==> src/rtl/trng_req_arbiter_pkg.sv <==
// Shared types and helpers for the TRNG word arbiter: FSM states, default
// sizing and the round-robin pick function.
package trng_pkg;

  typedef enum logic [1:0] {IDLE, DISCARD, FILL, RESEED} state_t;

  localparam int MAX_NREQ       = 8;
  localparam int DEF_NREQ       = 4;
  localparam int DEF_WORD_W     = 32;
  localparam int DEF_FIFO_DEPTH = 4;
  localparam int DEF_DISCARD    = 64;

  // One-hot pick of the first asserted req at or after (ptr+1) mod n, wrapping
  // so that ptr itself is considered last.
  function automatic logic [MAX_NREQ-1:0] rr_pick(input logic [MAX_NREQ-1:0] req,
                                                  input logic [2:0]          ptr,
                                                  input int                  n);
    logic [MAX_NREQ-1:0] pick;
    int idx;
    pick = '0;
    for (int k = 1; k <= MAX_NREQ; k++) begin
      if (k <= n) begin
        idx = (int'(ptr) + k) % n;
        if (pick == '0 && req[idx[2:0]]) pick[idx[2:0]] = 1'b1;
      end
    end
    return pick;
  endfunction

endpackage

==> src/rtl/trng_req_arbiter_if.sv <==
// Requester-side bus of the TRNG word arbiter: request vector, one-hot grant
// pulse and the word delivered with that grant.
interface trng_req_arbiter_if
  import trng_pkg::*;
#(
  parameter int NREQ   = DEF_NREQ,
  parameter int WORD_W = DEF_WORD_W
);

  logic [NREQ-1:0]   req;
  logic [NREQ-1:0]   gnt;
  logic [WORD_W-1:0] rdata;

  modport master (output req, input gnt, input rdata);
  modport slave  (input req, output gnt, output rdata);

endinterface

==> src/rtl/trng_req_arbiter_fifo.sv <==
// Single-clock word FIFO with flush; head is presented combinationally and a
// push into a full FIFO is accepted when a pop happens in the same cycle.
module trng_word_fifo #(
  parameter int WIDTH = 32,
  parameter int DEPTH = 4
) (
  input  logic                   clk,
  input  logic                   rst,
  input  logic                   push,
  input  logic                   pop,
  input  logic                   flush,
  input  logic [WIDTH-1:0]       wdata,
  output logic [WIDTH-1:0]       rdata,
  output logic                   full,
  output logic                   empty,
  output logic [$clog2(DEPTH):0] level
);

  localparam int AW = $clog2(DEPTH);

  logic [WIDTH-1:0] mem [DEPTH];
  logic [AW-1:0]    wr_q;
  logic [AW-1:0]    rd_q;
  logic [AW:0]      level_q;
  logic             do_push;
  logic             do_pop;

  assign empty   = (level_q == '0);
  assign full    = (level_q == (AW+1)'(DEPTH));
  assign do_pop  = pop & ~empty & ~flush;
  assign do_push = push & (~full | do_pop) & ~flush;
  assign rdata   = mem[rd_q];
  assign level   = level_q;

  always_ff @(posedge clk or negedge rst) begin
    if (!rst) begin
      wr_q    <= '0;
      rd_q    <= '0;
      level_q <= '0;
    end else if (flush) begin
      wr_q    <= '0;
      rd_q    <= '0;
      level_q <= '0;
    end else begin
      if (do_push) wr_q <= wr_q + 1'b1;
      if (do_pop)  rd_q <= rd_q + 1'b1;
      unique case ({do_push, do_pop})
        2'b10:   level_q <= level_q + 1'b1;
        2'b01:   level_q <= level_q - 1'b1;
        default: level_q <= level_q;
      endcase
    end
  end

  // Storage is data only; pointers decide what is valid.
  always_ff @(posedge clk) begin
    if (do_push) mem[wr_q] <= wdata;
  end

endmodule

==> src/rtl/trng_req_arbiter.sv <==
// Packs qualified TRNG bits into words after a warm-up discard, buffers them
// and hands them out round-robin; a reseed restarts the TRNG and flushes all.
module trng_req_arbiter
  import trng_pkg::state_t, trng_pkg::rr_pick;
#(
  parameter int NREQ       = trng_pkg::DEF_NREQ,
  parameter int WORD_W     = trng_pkg::DEF_WORD_W,
  parameter int FIFO_DEPTH = trng_pkg::DEF_FIFO_DEPTH,
  parameter int DISCARD    = trng_pkg::DEF_DISCARD
) (
  input  logic                        clk,
  input  logic                        rst,
  input  logic                        trng_run,
  input  logic                        trng_bit_valid,
  input  logic                        trng_bit,
  input  logic                        reseed_req,
  trng_req_arbiter_if.slave           bus,
  output logic                        trng_restart,
  output logic [$clog2(FIFO_DEPTH):0] fifo_level,
  output logic [7:0]                  overflow_cnt
);

  localparam int BCW = $clog2(WORD_W);
  localparam int PW  = (NREQ > 1) ? $clog2(NREQ) : 1;

  state_t            state_q, state_d;
  logic [BCW-1:0]    bit_cnt_q, bit_cnt_d;
  logic [7:0]        disc_cnt_q, disc_cnt_d;
  logic [WORD_W-1:0] shreg_q, shreg_d;
  logic [PW-1:0]     rr_q, rr_d;
  logic [NREQ-1:0]   gnt_q, gnt_d;
  logic [WORD_W-1:0] rdata_q, rdata_d;
  logic              restart_q, restart_d;
  logic [7:0]        ovf_q, ovf_d;

  logic              qual;
  logic              push, pop, flush;
  logic              fifo_full, fifo_empty;
  logic [WORD_W-1:0] fifo_head;
  logic [7:0]        req_ext;
  logic [7:0]        pick;
  logic [PW-1:0]     gidx;

  trng_word_fifo #(
    .WIDTH (WORD_W),
    .DEPTH (FIFO_DEPTH)
  ) u_fifo (
    .clk   (clk),
    .rst   (rst),
    .push  (push),
    .pop   (pop),
    .flush (flush),
    .wdata (shreg_d),
    .rdata (fifo_head),
    .full  (fifo_full),
    .empty (fifo_empty),
    .level (fifo_level)
  );

  assign qual         = trng_run & trng_bit_valid;
  assign bus.gnt      = gnt_q;
  assign bus.rdata    = rdata_q;
  assign trng_restart = restart_q;
  assign overflow_cnt = ovf_q;

  always_ff @(posedge clk or negedge rst) begin
    if (!rst) begin
      state_q    <= trng_pkg::IDLE;
      bit_cnt_q  <= '0;
      disc_cnt_q <= '0;
      shreg_q    <= '0;
      rr_q       <= '0;
      gnt_q      <= '0;
      rdata_q    <= '0;
      restart_q  <= 1'b0;
      ovf_q      <= '0;
    end else begin
      state_q    <= state_d;
      bit_cnt_q  <= bit_cnt_d;
      disc_cnt_q <= disc_cnt_d;
      shreg_q    <= shreg_d;
      rr_q       <= rr_d;
      gnt_q      <= gnt_d;
      rdata_q    <= rdata_d;
      restart_q  <= restart_d;
      ovf_q      <= ovf_d;
    end
  end

  always_comb begin
    state_d    = state_q;
    bit_cnt_d  = bit_cnt_q;
    disc_cnt_d = disc_cnt_q;
    shreg_d    = shreg_q;
    rr_d       = rr_q;
    gnt_d      = '0;
    rdata_d    = '0;
    restart_d  = 1'b0;
    ovf_d      = ovf_q;
    push       = 1'b0;
    pop        = 1'b0;
    flush      = 1'b0;

    req_ext             = '0;
    req_ext[NREQ-1:0]   = bus.req;
    pick                = rr_pick(req_ext, 3'(rr_q), NREQ);
    gidx                = '0;
    for (int i = 0; i < NREQ; i++) begin
      if (pick[i]) gidx = PW'(i);
    end

    // Reseed overrides everything, including a grant that would otherwise issue.
    if (reseed_req && state_q != trng_pkg::RESEED) begin
      state_d    = trng_pkg::RESEED;
      restart_d  = 1'b1;
      flush      = 1'b1;
      bit_cnt_d  = '0;
      disc_cnt_d = '0;
      shreg_d    = '0;
    end else begin
      unique case (state_q)
        trng_pkg::IDLE: begin
          if (trng_run) begin
            state_d    = trng_pkg::DISCARD;
            disc_cnt_d = '0;
          end
        end
        trng_pkg::DISCARD: begin
          if (!trng_run) begin
            state_d    = trng_pkg::IDLE;
            disc_cnt_d = '0;
          end else if (qual) begin
            if (disc_cnt_q == 8'(DISCARD - 1)) begin
              state_d    = trng_pkg::FILL;
              disc_cnt_d = '0;
            end else begin
              disc_cnt_d = disc_cnt_q + 8'd1;
            end
          end
        end
        trng_pkg::FILL: begin
          if (!fifo_empty && (|pick) && gnt_q == '0) begin
            pop     = 1'b1;
            gnt_d   = pick[NREQ-1:0];
            rdata_d = fifo_head;
            rr_d    = gidx;
          end
          if (!trng_run) begin
            state_d   = trng_pkg::IDLE;
            bit_cnt_d = '0;
            shreg_d   = '0;
          end else if (qual) begin
            shreg_d = {shreg_q[WORD_W-2:0], trng_bit};
            if (bit_cnt_q == BCW'(WORD_W - 1)) begin
              bit_cnt_d = '0;
              if (!fifo_full || pop) push = 1'b1;
              else if (ovf_q != 8'hFF) ovf_d = ovf_q + 8'd1;
            end else begin
              bit_cnt_d = bit_cnt_q + 1'b1;
            end
          end
        end
        trng_pkg::RESEED: begin
          if (!trng_run) state_d = trng_pkg::IDLE;
        end
        default: state_d = trng_pkg::IDLE;
      endcase
    end
  end

endmodule

==> src/flat_wrapper.sv <==
// flat-port wrapper written by rule: the top's interface ports become plain ports
module trng_req_arbiter_flat import trng_pkg::state_t, trng_pkg::rr_pick;
#(
  parameter int NREQ       = trng_pkg::DEF_NREQ,
  parameter int WORD_W     = trng_pkg::DEF_WORD_W,
  parameter int FIFO_DEPTH = trng_pkg::DEF_FIFO_DEPTH,
  parameter int DISCARD    = trng_pkg::DEF_DISCARD
)
  (clk, rst, trng_run, trng_bit_valid, trng_bit, reseed_req, trng_restart, fifo_level, overflow_cnt, bus_req, bus_gnt, bus_rdata);
  trng_req_arbiter_if #(.NREQ(NREQ), .WORD_W(WORD_W)) bus_i ();
  input  logic clk;
  input  logic rst;
  input  logic trng_run;
  input  logic trng_bit_valid;
  input  logic trng_bit;
  input  logic reseed_req;
  output logic trng_restart;
  output logic [$clog2(FIFO_DEPTH):0] fifo_level;
  output logic [7:0] overflow_cnt;
  input wire logic [$bits(bus_i.req)-1:0] bus_req;
  output wire logic [$bits(bus_i.gnt)-1:0] bus_gnt;
  output wire logic [$bits(bus_i.rdata)-1:0] bus_rdata;
  assign bus_i.req = bus_req;
  assign bus_gnt = bus_i.gnt;
  assign bus_rdata = bus_i.rdata;
  trng_req_arbiter #(.NREQ(NREQ), .WORD_W(WORD_W), .FIFO_DEPTH(FIFO_DEPTH), .DISCARD(DISCARD)) u_core (.clk(clk), .rst(rst), .trng_run(trng_run), .trng_bit_valid(trng_bit_valid), .trng_bit(trng_bit), .reseed_req(reseed_req), .bus(bus_i), .trng_restart(trng_restart), .fifo_level(fifo_level), .overflow_cnt(overflow_cnt));
endmodule
==> config.mk <==
export PLATFORM = asap7
export DESIGN_NAME = trng_req_arbiter_flat
export DESIGN_NICKNAME = d
export VERILOG_FILES = /design/src/rtl/trng_req_arbiter_pkg.sv /design/src/rtl/trng_req_arbiter_if.sv /design/src/rtl/trng_req_arbiter_fifo.sv /design/src/rtl/trng_req_arbiter.sv /design/src/flat_wrapper.sv
export SDC_FILE = /design/constraint.sdc
export NUM_CORES = 1
export LEC_CHECK = 0
export ABC_AREA = 1
export BUFFER_PORTS_ARGS = -buffer_cell BUFx2_ASAP7_75t_R
export CORE_MARGIN = 1.2
export CORE_UTILIZATION = 35
export CORNER = TC
export CTS_CLUSTER_DIAMETER = 8
export CTS_CLUSTER_SIZE = 14
export DETAILED_ROUTE_END_ITERATION = 16
export GPL_ROUTABILITY_DRIVEN = 0
export MAX_ROUTING_LAYER = M5
export PLACE_DENSITY_LB_ADDON = 0.3
export RECOVER_POWER = 100
export REMOVE_ABC_BUFFERS = 1
export SLEW_MARGIN = 20
export SYNTH_ARGS = -nofsm -noshare
export SYNTH_HDL_FRONTEND = slang
export SYNTH_SLANG_ARGS = --single-unit
==> constraint.sdc <==
# times in ps, capacitances in fF
create_clock -name clk -period 485 [get_ports clk]
set_input_delay 24.25 -clock clk [delete_from_list [all_inputs] [get_ports clk]]
set_output_delay 24.25 -clock clk [all_outputs]
set_load 5 [all_outputs]
==> impl_metrics.env, run 1 <==
export IMPL_min_path_cells=4
export IMPL_initial_utilization=0.355
export IMPL_final_area_um2=191
export IMPL_slowest_stage="DFFASRHQNx1"
export IMPL_synthDistinctLibCells=34
export IMPL_drive_above_1_share=0.294
export IMPL_r2r_start="u_core.rr_q[0]"
export IMPL_htreeDepth=1
export IMPL_ys_ff_latch=229
export IMPL_fin_tns_setup_ps=-3036
export IMPL_cp_cell_sequence="BUFx6f > XNOR2x2 > OAI21x1 > NAND2x1 > OAI21x1 > NAND2x1 > NAND2x1 > NOR2x2 > AOI21x1 > NAND3x1 > NOR2x2 > AOI21x1 > NAND2x1 > OAI21x1 > AOI21x1 > AND3x4 > BUFx16f > NOR2x1 > AO21x2"
export IMPL_maxSlewHeadroom=0.188
export IMPL_yosysWarningCount=1
export IMPL_overflow=0
export IMPL_syn_cell_area_um2=159
export IMPL_hold_path_class="input port to register"
export IMPL_grt_usage=0.0855
export IMPL_dpl_instance_area_um2=169
export IMPL_grt_max_degree=67
export IMPL_path_class="register to register"
export IMPL_clock_tree_root_cell="BUFx8"
export IMPL_stdcell_count=1525
export IMPL_drt_iter0_markers=232
export IMPL_status="complete, but fails checks"
export IMPL_power_density_nw_per_um2=9450
export IMPL_fin_hold_ws_ps=5.23
export IMPL_ir_drop_v=0.00514
export IMPL_crit_path_start_kind="register"
export IMPL_cts_tree="done"
export IMPL_power_frac_seq=0.311
export IMPL_syn_avg_cell_area_um2=0.137
export IMPL_rsz0062_at_grt="yes"
export IMPL_synth_cells=1164
export IMPL_cp_slowest_stage_delay_ps=63
export IMPL_skew_ps=10.4
export IMPL_r2r_slack_ps=-28
export IMPL_ff2ff_path_depth=19
export IMPL_antenna_left=0
export IMPL_synthTopCellsByArea="DFFASRHQNx1, DFFHQNx1, AO21x1"
export IMPL_finalCriticalPeriod_ps=513
export IMPL_synthArstFlopShare=0.441
export IMPL_maxSlewViolCount=0
export IMPL_arrival_ps=595
export IMPL_synth_top_area_cell="DFFASRHQNx1"
export IMPL_power_frac_comb=0.366
export IMPL_antennaDiodeCount=0
export IMPL_dp_cells=1433
export IMPL_required_ps=567
export IMPL_setup_viol=157
export IMPL_numCtsBuffers=22
export IMPL_timing_fmax_ghz=1.95
export IMPL_cp_max_fo=18
export IMPL_wirelength_mm=3.35
export IMPL_crit_path_frequent_cell="NAND2x1"
export IMPL_wl_per_cell_um=2.19
export IMPL_dieWidth_um=23.7
export IMPL_finalHoldViolCount=0
export IMPL_fin_nets=1363
export IMPL_netlist_top_cells_count="AO21x1, NOR2x1, DFFHQNx1"
export IMPL_worst_slack_ps=-28.1
export IMPL_sw_frac_of_total=0.363
export IMPL_dr_pass1_iters=4
export IMPL_drcViolationCount=0
export IMPL_worst_pin_slew_ps=260
export IMPL_min_from="trng_bit"
export IMPL_clockPowerShare=0.323
export IMPL_rows=78
export IMPL_clk_pin_slew_worst_paths_ps=13
export IMPL_p_int_w=0.00115
export IMPL_post_synth_top_count_cell="AO21x1"
export IMPL_r2r_end="u_core.u_fifo.mem[3][9]"
export IMPL_post_route_period_util=1.06
export IMPL_dp_final_hpwl_mm=1.94
export IMPL_post_drt_via_cell_ratio=7.01
export IMPL_max_cap_violations=0
export IMPL_synth_top_cell_area_share=0.240
export IMPL_ios=58
export IMPL_grt_pass1_vias=9445
export IMPL_hold_path_endpoint="u_core.shreg_q[0]"
export IMPL_finish_utilization=0.426
export IMPL_p_leak_nw=186
export IMPL_cp_end_kind="register"
export IMPL_area_growth_pct=19.8
export IMPL_violations="setup timing"
export IMPL_cts_sinks=229
export IMPL_port_buffers=57
export IMPL_ys_flop_type="DFFHQNx1"
export IMPL_clk_path_buf_depth=3
export IMPL_coreArea_um2=448
export IMPL_grt_first_pass_wirelength_mm=4.91
export IMPL_insertion_delay_ps=93
export IMPL_yosysSeqAreaShare=0.475
export IMPL_vias=10687
export IMPL_dieHeight_um=23.7
export IMPL_p_switching_w=0.000655
export IMPL_die_area_um2=563
## metrics by stage
step	power [W]	setup WS [ps]
floorplan	0.00101	-265
global placement	0.00117	-21.4
detailed placement	0.00118	-26.4
CTS	0.00177	-24.2
global route	0.00186	-46.2
finish	0.00180	-28.1
## power groups by stage
stage	clock network, W	logic, W	registers, W
after global placement	0	0.000601	0.000572
after floorplan	0	0.000413	0.000598
after CTS	0.000589	0.000621	0.000562
after detailed placement	0	0.000604	0.000573
final	0.000582	0.000660	0.000561
after global routing	0.000609	0.000693	0.000563
## kinds of logic (layout without fill, tap and decap cells)
logic type	after synthesis	in the layout	share of synthesized area
and+or+nand+nor	245	245	0.140
buffers and inverters	227	332	0.0959
AOI/OAI and AO/OA	456	456	0.283
xor gates and xnor gates	6	6	0.00613
other	1	101	0.000275
DFF	229	229	0.475
## critical path: cells and delay by family, from the launching register on
family,cells,cell delay [ps]
AOI/OAI and AO/OA,7,149
and+or+nand+nor,9,187
DFF,1,63
xor gates and xnor gates,1,37
buffers and inverters,2,54
## cells in the final DEF, fill, tap and decap left out, types with 2 or more instances in the layout
master / count
AND2x2: 20
AND2x4: 5
AND3x1: 20
AND3x4: 2
AND4x1: 2
AO21x1: 257
AO21x2: 56
AO32x1: 30
AOI211x1: 2
AOI21x1: 54
AOI221x1: 6
BUFx10: 2
BUFx12f: 20
BUFx16f: 22
BUFx2: 75
BUFx3: 44
BUFx4f: 6
BUFx6f: 26
BUFx8: 3
DFFASRHQNx1: 101
DFFHQNx1: 128
INVx1: 122
INVx2: 2
INVx3: 2
INVx5: 3
NAND2x1: 19
NAND2x2: 7
NOR2x1: 105
NOR2x2: 60
OA21x2: 36
OAI21x1: 13
OR3x1: 2
TIEHIx1: 101
XOR2x2: 4
## layer usage
metal,share of wire,GRT usage,vias to the layer above,wire (um)
M1,-,-,4118,-
M2,0.43,0.166,6032,1430
M3,0.48,0.130,480,1600
M4,0.073,0.0132,57,245
M5,0.020,0.0101,0,66
M6,0,-,0,0
M7,0,-,-,0
## how the worst max path moves through the flow
stage,depth (start not counted),from,endpoint
after floorplan,17,u_core.rr_q[0],u_core.u_fifo.mem[0][10]
after global placement,19,u_core.rr_q[0],u_core.u_fifo.mem[3][14]
after detailed placement,19,u_core.rr_q[0],u_core.u_fifo.mem[3][13]
after CTS,19,u_core.rr_q[0],u_core.u_fifo.mem[3][21]
after global routing,20,u_core.rr_q[0],u_core.u_fifo.mem[0][20]
final,19,u_core.rr_q[0],u_core.u_fifo.mem[3][9]
## timing repair
action                                 in CTS  in global routing
setup endpoints to repair                 154                173
setup buffers                              10                 20
endpoints found under the hold margin      58                  0
cloned                                      4                 15
pin swaps                                   8                 11
hold buffers                                5                  0
## area by class of cell
class / instances / area (um2)
well taps: 156 / 4.55
tie cells: 101 / 4.42
repair buffers: 166 / 19.6
multi-input cells: 707 / 72.1
flip-flops and latches: 229 / 75.6
clock buffers: 34 / 7.99
inverters: 126 / 5.61
clock inverters: 6 / 0.875
fillers: 2091 / 257
## registers in the layout, indices dropped and copies added (netlist names)
signal and flops:
u_core.rr_q 2, u_core.overflow_cnt 8, u_core.bus.rdata 32, u_core.shreg_q 32, u_core.trng_restart 1, u_core.state_q 2
u_core.u_fifo.mem 128, u_core.u_fifo.level 3, u_core.disc_cnt_q 8, u_core.bus.gnt 4, u_core.bit_cnt_q 5, u_core.u_fifo.wr_q 2
u_core.u_fifo.rd_q 2
Power figures use the tool's default switching activity.
==> run 2, diff against run 1 <==
CORE_UTILIZATION = 33   (was 35)
==> run 2 against run 1 <==
The run ends with slew limit, setup timing unresolved. Cell count barely moved. Register-to-register slack about the same. Non-clock buffer count fell by 1. Highest routed layer unchanged. Worst hold slack gained 3.4 ps. Sequential cell count stayed put. Via count decreased by 1.9%. Largest power group unchanged. Combinational power down 0.9%. Critical path type unchanged. Critical path depth up 3. Critical endpoint is now u_core.u_fifo.level[0]. Global-route usage about the same. Wire length decreased by 3.1%.
==> impl_metrics.env, run 2 (synthesis gave the netlist of run 1 again) <==
export IMPL_slowest_stage="DFFASRHQNx1"
export IMPL_cp_buffers_inverters=3
export IMPL_worst_path_stages=22
export IMPL_final_area_um2=186
export IMPL_power_frac_seq=0.326
export IMPL_drive_above_1_share=0.263
export IMPL_cp_max_fo=5
export IMPL_clk_path_buf_depth=3
export IMPL_wl_m4_um=234
export IMPL_clock_tree_root_cell="BUFx8"
export IMPL_setup_viol=161
export IMPL_dieHeight_um=24.4
export IMPL_rsz0062_at_grt="yes"
export IMPL_wl_m2_mm=1.41
export IMPL_cts_sinks=229
export IMPL_drcViolationCount=0
export IMPL_wirelength_mm=3.24
export IMPL_dieWidth_um=24.4
export IMPL_status="complete, but fails checks"
export IMPL_maxSlewViolCount=92
export IMPL_grt_first_pass_wirelength_mm=5.07
export IMPL_dr_pass1_iters=4
export IMPL_die_area_um2=594
export IMPL_min_from="reseed_req"
export IMPL_dp_final_hpwl_mm=1.92
export IMPL_crit_path_start_kind="register"
export IMPL_top_register="u_core.u_fifo.mem"
export IMPL_clockPowerShare=0.296
export IMPL_endpoint="u_core.u_fifo.level[0]"
export IMPL_path_class="register to register"
export IMPL_sw_frac_of_total=0.364
export IMPL_timing_fmax_ghz=1.95
export IMPL_post_drt_via_cell_ratio=6.88
export IMPL_grt_pass1_vias=9726
export IMPL_post_route_period_util=1.06
export IMPL_cp_end_kind="register"
export IMPL_grt_usage=0.0850
export IMPL_port_buffers=57
export IMPL_max_cap_violations=0
export IMPL_p_switching_w=0.000629
export IMPL_cp_cell_sequence="BUFx6f > XNOR2x2 > OAI21x1 > NAND2x1 > NOR2x1 > AOI21x1 > NAND2x1 > NOR2x2 > AOI21x1 > NAND2x1 > NOR2x1 > NAND2x2 > OAI21x1 > NOR2x2 > AOI21x1 > OAI21x1 > INVx1 > NAND2x1 > NAND2x2 > BUFx3 > NOR2x1 > AO21x1"
export IMPL_crit_family="simple AND/OR/NAND/NOR gates"
export IMPL_arrival_ps=587
export IMPL_crit_path_frequent_cell="NAND2x1"
export IMPL_vias=10481
export IMPL_fin_hold_ws_ps=8.59
export IMPL_stdcell_count=1524
export IMPL_mostFrequentLayoutCells="AO21x1, NOR2x1, DFFHQNx1"
export IMPL_pre_cts_ws_ps=-30.2
export IMPL_r2r_slack_ps=-28
export IMPL_hold_path_class="input port to register"
export IMPL_worst_pin_slew_ps=455
export IMPL_fin_nets=1360
export IMPL_ff2ff_path_depth=22
export IMPL_finalHoldViolCount=0
export IMPL_grt_max_degree=92
export IMPL_r2r_end="u_core.u_fifo.level[0]"
export IMPL_wl_per_cell_um=2.13
export IMPL_numCtsBuffers=20
export IMPL_required_ps=558
export IMPL_power_density_nw_per_um2=9300
export IMPL_cts_tree="done"
export IMPL_dpl_instance_area_um2=169
export IMPL_power_frac_comb=0.379
export IMPL_worst_slack_ps=-28.2
export IMPL_cp_startpoint="u_core.rr_q[0]"
export IMPL_dp_cells=1438
export IMPL_antenna_left=0
export IMPL_finalCriticalPeriod_ps=513
export IMPL_ir_drop_v=0.00618
export IMPL_p_int_w=0.00110
export IMPL_skew_ps=9.40
export IMPL_rows=80
export IMPL_coreArea_um2=474
export IMPL_violations="slew limit, setup timing"
export IMPL_antennaDiodeCount=0
export IMPL_htreeDepth=1
export IMPL_r2r_start="u_core.rr_q[0]"
export IMPL_initial_utilization=0.336
export IMPL_largest_reg_flops=128
export IMPL_wl_m3_mm=1.55
export IMPL_p_leak_nw=175
export IMPL_drt_iter0_markers=216
export IMPL_ios=58
export IMPL_mostFrequentLayoutCell="AO21x1"
export IMPL_overflow=0
export IMPL_cp_slowest_stage_delay_ps=65
export IMPL_maxSlewHeadroom=-0.421
export IMPL_insertion_delay_ps=90
export IMPL_area_growth_pct=16.6
export IMPL_clk_pin_slew_worst_paths_ps=13
run 2: area by class of cell:
type                       count  area [um2]
clock buffer                  34        7.09
clock inverter                 2       0.452
fill                        2236         288
inverter                     126        5.64
multi-input combinational    707        69.5
sequential                   229        75.6
tap                          160        4.67
tie                          101        4.42
timing repair buffer         165        18.3
run 2: per-stage QoR:
step	utilization	setup TNS, ps	total power, W
after floorplan	-	-30296	0.00101
after global placement	0.357	-2393	0.00117
after detailed placement	0.357	-3009	0.00117
after CTS	0.389	-2200	0.00172
after global routing	0.392	-5542	0.00179
final	0.392	-2395	0.00173
run 2: per-layer routing:
metal  global-route usage  share of wire  vias up
M7                      -              0        -
M6                      -              0        0
M5                0.00727          0.015        0
M4                 0.0168          0.072       54
M3                  0.131           0.48      382
M2                  0.163           0.44     5934
M1                      -              -     4111
run 2: worst min path at each step:
| stage | depth (start not counted) | endpoint | slack [ps] |
|---|---|---|---|
| after floorplan | 0 | u_core.bit_cnt_q[0] | 3 |
| after global placement | 1 | u_core.bus.rdata[30] | 25 |
| after detailed placement | 1 | u_core.bus.rdata[30] | 24 |
| after CTS | 4 | u_core.shreg_q[0] | 5 |
| after global routing | 4 | u_core.shreg_q[0] | 8 |
| final | 4 | u_core.shreg_q[0] | 9 |
run 2: repair_timing:
action,in CTS,in global routing
hold buffers,7,0
endpoints found under the hold margin,76,0
cloned,16,0
pin swaps,15,21
setup buffers,19,7
gates resized for setup,79,12
setup endpoints to repair,163,174
run 2: tightest hold or removal path, stage by stage:
cell    delay [ps]
BUFx2           13
BUFx2           16
INVx1           15
AO32x1          38
run 2: power by group through the flow:
stage,clock network (W),registers (W),logic [W]
3_5_place_dp,0,0.000574,0.000598
4_1_cts,0.000517,0.000563,0.000636
3_3_place_gp,0,0.000574,0.000599
6_report,0.000511,0.000562,0.000654
5_1_grt,0.000534,0.000564,0.000688
2_1_floorplan,0,0.000598,0.000413
==> run 3, diff against run 2 <==
BUFFER_PORTS_ARGS = not set   (was -buffer_cell BUFx2_ASAP7_75t_R)
DONT_BUFFER_PORTS = 1   (was not set)
SYNTH_HIERARCHICAL = 1   (was not set)
SYNTH_MINIMUM_KEEP_SIZE = 0   (was not set)
==> run 3 against run 2 <==
The flow finishes with violations (capacitance limit, slew limit, setup timing). First-iteration DRC count decreased by 27%. Global-route usage down 0.68 points. Wire length shrank 5.6%. Synthesized cell count shrank 1.5%. Setup slack worse by 28 ps. Sequential share of layout area up 0.57 points. Core utilization fell by 0.54 points. Fmax is 5.2% lower. Clock power is 6.7% higher. Cell count decreased by 2.4%. Critical path type unchanged. Critical endpoint is now u_core/u_fifo/mem[0][22].
==> impl_metrics.env, run 3 <==
export IMPL_wl_m2_mm=1.35
export IMPL_synthTopCellsByArea="DFFASRHQNx1, DFFHQNx1, NAND2x1"
export IMPL_p_leak_nw=178
export IMPL_antennaDiodeCount=0
export IMPL_grt_pass1_vias=9144
export IMPL_hold_path_class="input port to register"
export IMPL_post_synth_top_count_cell="NAND2x1"
export IMPL_ys_ff_latch=229
export IMPL_worst_slack_ps=-56.4
export IMPL_synthDistinctLibCells=34
export IMPL_cts_sinks=229
export IMPL_syn_cell_area_um2=159
export IMPL_dpl_instance_area_um2=169
export IMPL_dieWidth_um=24.4
export IMPL_wl_m4_um=176
export IMPL_fillers=2249
export IMPL_synthArstFlopShare=0.441
export IMPL_overflow=0
export IMPL_drive_above_1_share=0.290
export IMPL_status="complete, but fails checks"
export IMPL_ios=58
export IMPL_drcViolationCount=0
export IMPL_dieHeight_um=24.4
export IMPL_htreeDepth=1
export IMPL_cp_max_fo=17
export IMPL_clk_pin_slew_worst_paths_ps=13
export IMPL_insertion_delay_ps=90
export IMPL_final_area_um2=183
export IMPL_violations="capacitance limit, slew limit, setup timing"
export IMPL_area_growth_pct=15.0
export IMPL_synth_top_area_cell="DFFASRHQNx1"
export IMPL_rsz0062_at_grt="yes"
export IMPL_clk_path_buf_depth=3
export IMPL_dp_final_hpwl_mm=1.83
export IMPL_finalCriticalPeriod_ps=541
export IMPL_timing_fmax_ghz=1.85
export IMPL_path_class="register to register"
export IMPL_largest_reg_flops=128
export IMPL_setup_viol=142
export IMPL_wirelength_mm=3.06
export IMPL_ir_drop_v=0.00610
export IMPL_wl_m3_mm=1.46
export IMPL_maxSlewHeadroom=-0.449
export IMPL_top_register="u_core/u_fifo/mem"
export IMPL_dp_cells=1408
export IMPL_power_density_nw_per_um2=9860
export IMPL_wl_per_cell_um=2.06
export IMPL_finalHoldViolCount=0
export IMPL_ys_flop_type="DFFHQNx1"
export IMPL_cp_end_kind="register"
export IMPL_syn_avg_cell_area_um2=0.139
export IMPL_netlist_top_cells_count="NAND2x1, AO21x1, OA21x2"
export IMPL_stdcell_count=1487
export IMPL_numCtsBuffers=21
export IMPL_rows=80
export IMPL_dr_pass1_iters=3
export IMPL_regArea_um2=75.6
export IMPL_maxSlewViolCount=102
export IMPL_die_area_um2=594
export IMPL_post_drt_via_cell_ratio=6.70
export IMPL_drt_iter0_markers=158
export IMPL_vias=9968
export IMPL_antenna_left=0
export IMPL_required_ps=557
export IMPL_mostFrequentLayoutCells="NAND2x1, AO21x1, OA21x2"
export IMPL_initial_utilization=0.336
export IMPL_fin_nets=1322
export IMPL_synth_cells=1146
export IMPL_post_route_period_util=1.12
export IMPL_grt_usage=0.0782
export IMPL_grt_max_degree=102
export IMPL_max_cap_violations=1
export IMPL_coreArea_um2=474
export IMPL_clock_tree_root_cell="BUFx8"
export IMPL_mostFrequentLayoutCell="NAND2x1"
export IMPL_cts_tree="done"
export IMPL_port_buffers=0
export IMPL_multiInputGateArea_um2=71.2
export IMPL_yosysWarningCount=34
export IMPL_crit_path_start_kind="register"
export IMPL_synth_top_cell_area_share=0.240
export IMPL_arrival_ps=614
export IMPL_skew_ps=8.90
export IMPL_worst_pin_slew_ps=464
export IMPL_grt_first_pass_wirelength_mm=4.71
export IMPL_yosysSeqAreaShare=0.475
[run 3: layout make-up]
type | count | share of cell area
Clock buffer | 33 | 0.0412
Clock inverter | 5 | 0.00255
Inverter | 140 | 0.0348
Multi-Input combinational cell | 711 | 0.389
Sequential cell | 229 | 0.413
Tap cell | 160 | 0.0255
Tie cell | 101 | 0.0241
Timing Repair Buffer | 108 | 0.0704
[run 3: what timing repair did]
action,in CTS,in global routing
setup endpoints to repair,135,153
hold buffers,15,0
pin swaps,7,8
setup buffers,2,14
gates cloned,1,7
endpoints found under the hold margin,117,0
[run 3: cell families after synthesis]
kind of cell | share of synthesized area
other cells | 0.000549
simple gates | 0.206
buf+inv | 0.0841
flops | 0.475
compound gates | 0.225
xor+xnor | 0.00906
[run 3: report_power, final]
part	switching [W]	internal (W)	total (W)
Clock	0.000223	0.000322	0.000545
Sequential	0.0000246	0.000541	0.000565
Combinational	0.000423	0.000273	0.000696
Total	0.000671	0.00114	0.00181
[run 3: worst paths after layout]
check / slack (ps) / endpoint / cells after the start / from
worst max register to register: -56 / u_core/u_fifo/mem[0][22] / 24 / u_core/rr_q[0]
worst min-delay path: 4 / u_core/trng_restart / 4 / reseed_req
min in group asynchronous: 99 / u_core/bus.rdata[1] / 4 / rst
worst max-delay path: -56 / u_core/u_fifo/mem[0][22] / 24 / u_core/rr_q[0]
worst min register to register: 61 / u_core/bit_cnt_q[1] / 1 / u_core/bit_cnt_q[1]
max in group asynchronous: 298 / u_core/shreg_q[31] / 4 / rst
[run 3: worst max-delay path, cell delays in order (launching register included)]
cell and delay (ps):
DFFASRHQNx1 66, BUFx6f 29, INVx6 13, NAND2x2 9, NAND2x1 16, NOR2x1 16
INVx1 12, NAND2x1 17, OR3x1 37, NAND2x2 20, NOR2x1 17, NAND2x1 18
OAI21x1 15, NOR2x1 13, NAND2x1 11, AOI21x1 16, NOR2x1 18, NAND2x2 17
INVx2 9, OAI21x1 16, NOR2x2 29, NAND2x2 24, BUFx6f 26, BUFx12f 21
OA21x2 25
[run 3: metal layers]
layer | share of wire | track usage
M3 | 0.48 | 0.119
M7 | 0 | -
M2 | 0.44 | 0.150
M4 | 0.058 | 0.0143
M5 | 0.024 | 0.00957
M6 | 0 | -
[run 3: metrics by stage]
step	hold slack [ps]	TNS [ps]	utilization	worst slack, ps	power [W]
after floorplan	3.09	-38983	-	-366	0.00105
after global placement	7.29	-5513	0.356	-48.0	0.00122
after detailed placement	6.22	-6120	0.356	-54.2	0.00122
after CTS	1.29	-6075	0.377	-52.0	0.00178
after global routing	1.85	-10118	0.387	-81.2	0.00187
final	3.71	-6448	0.387	-56.4	0.00181
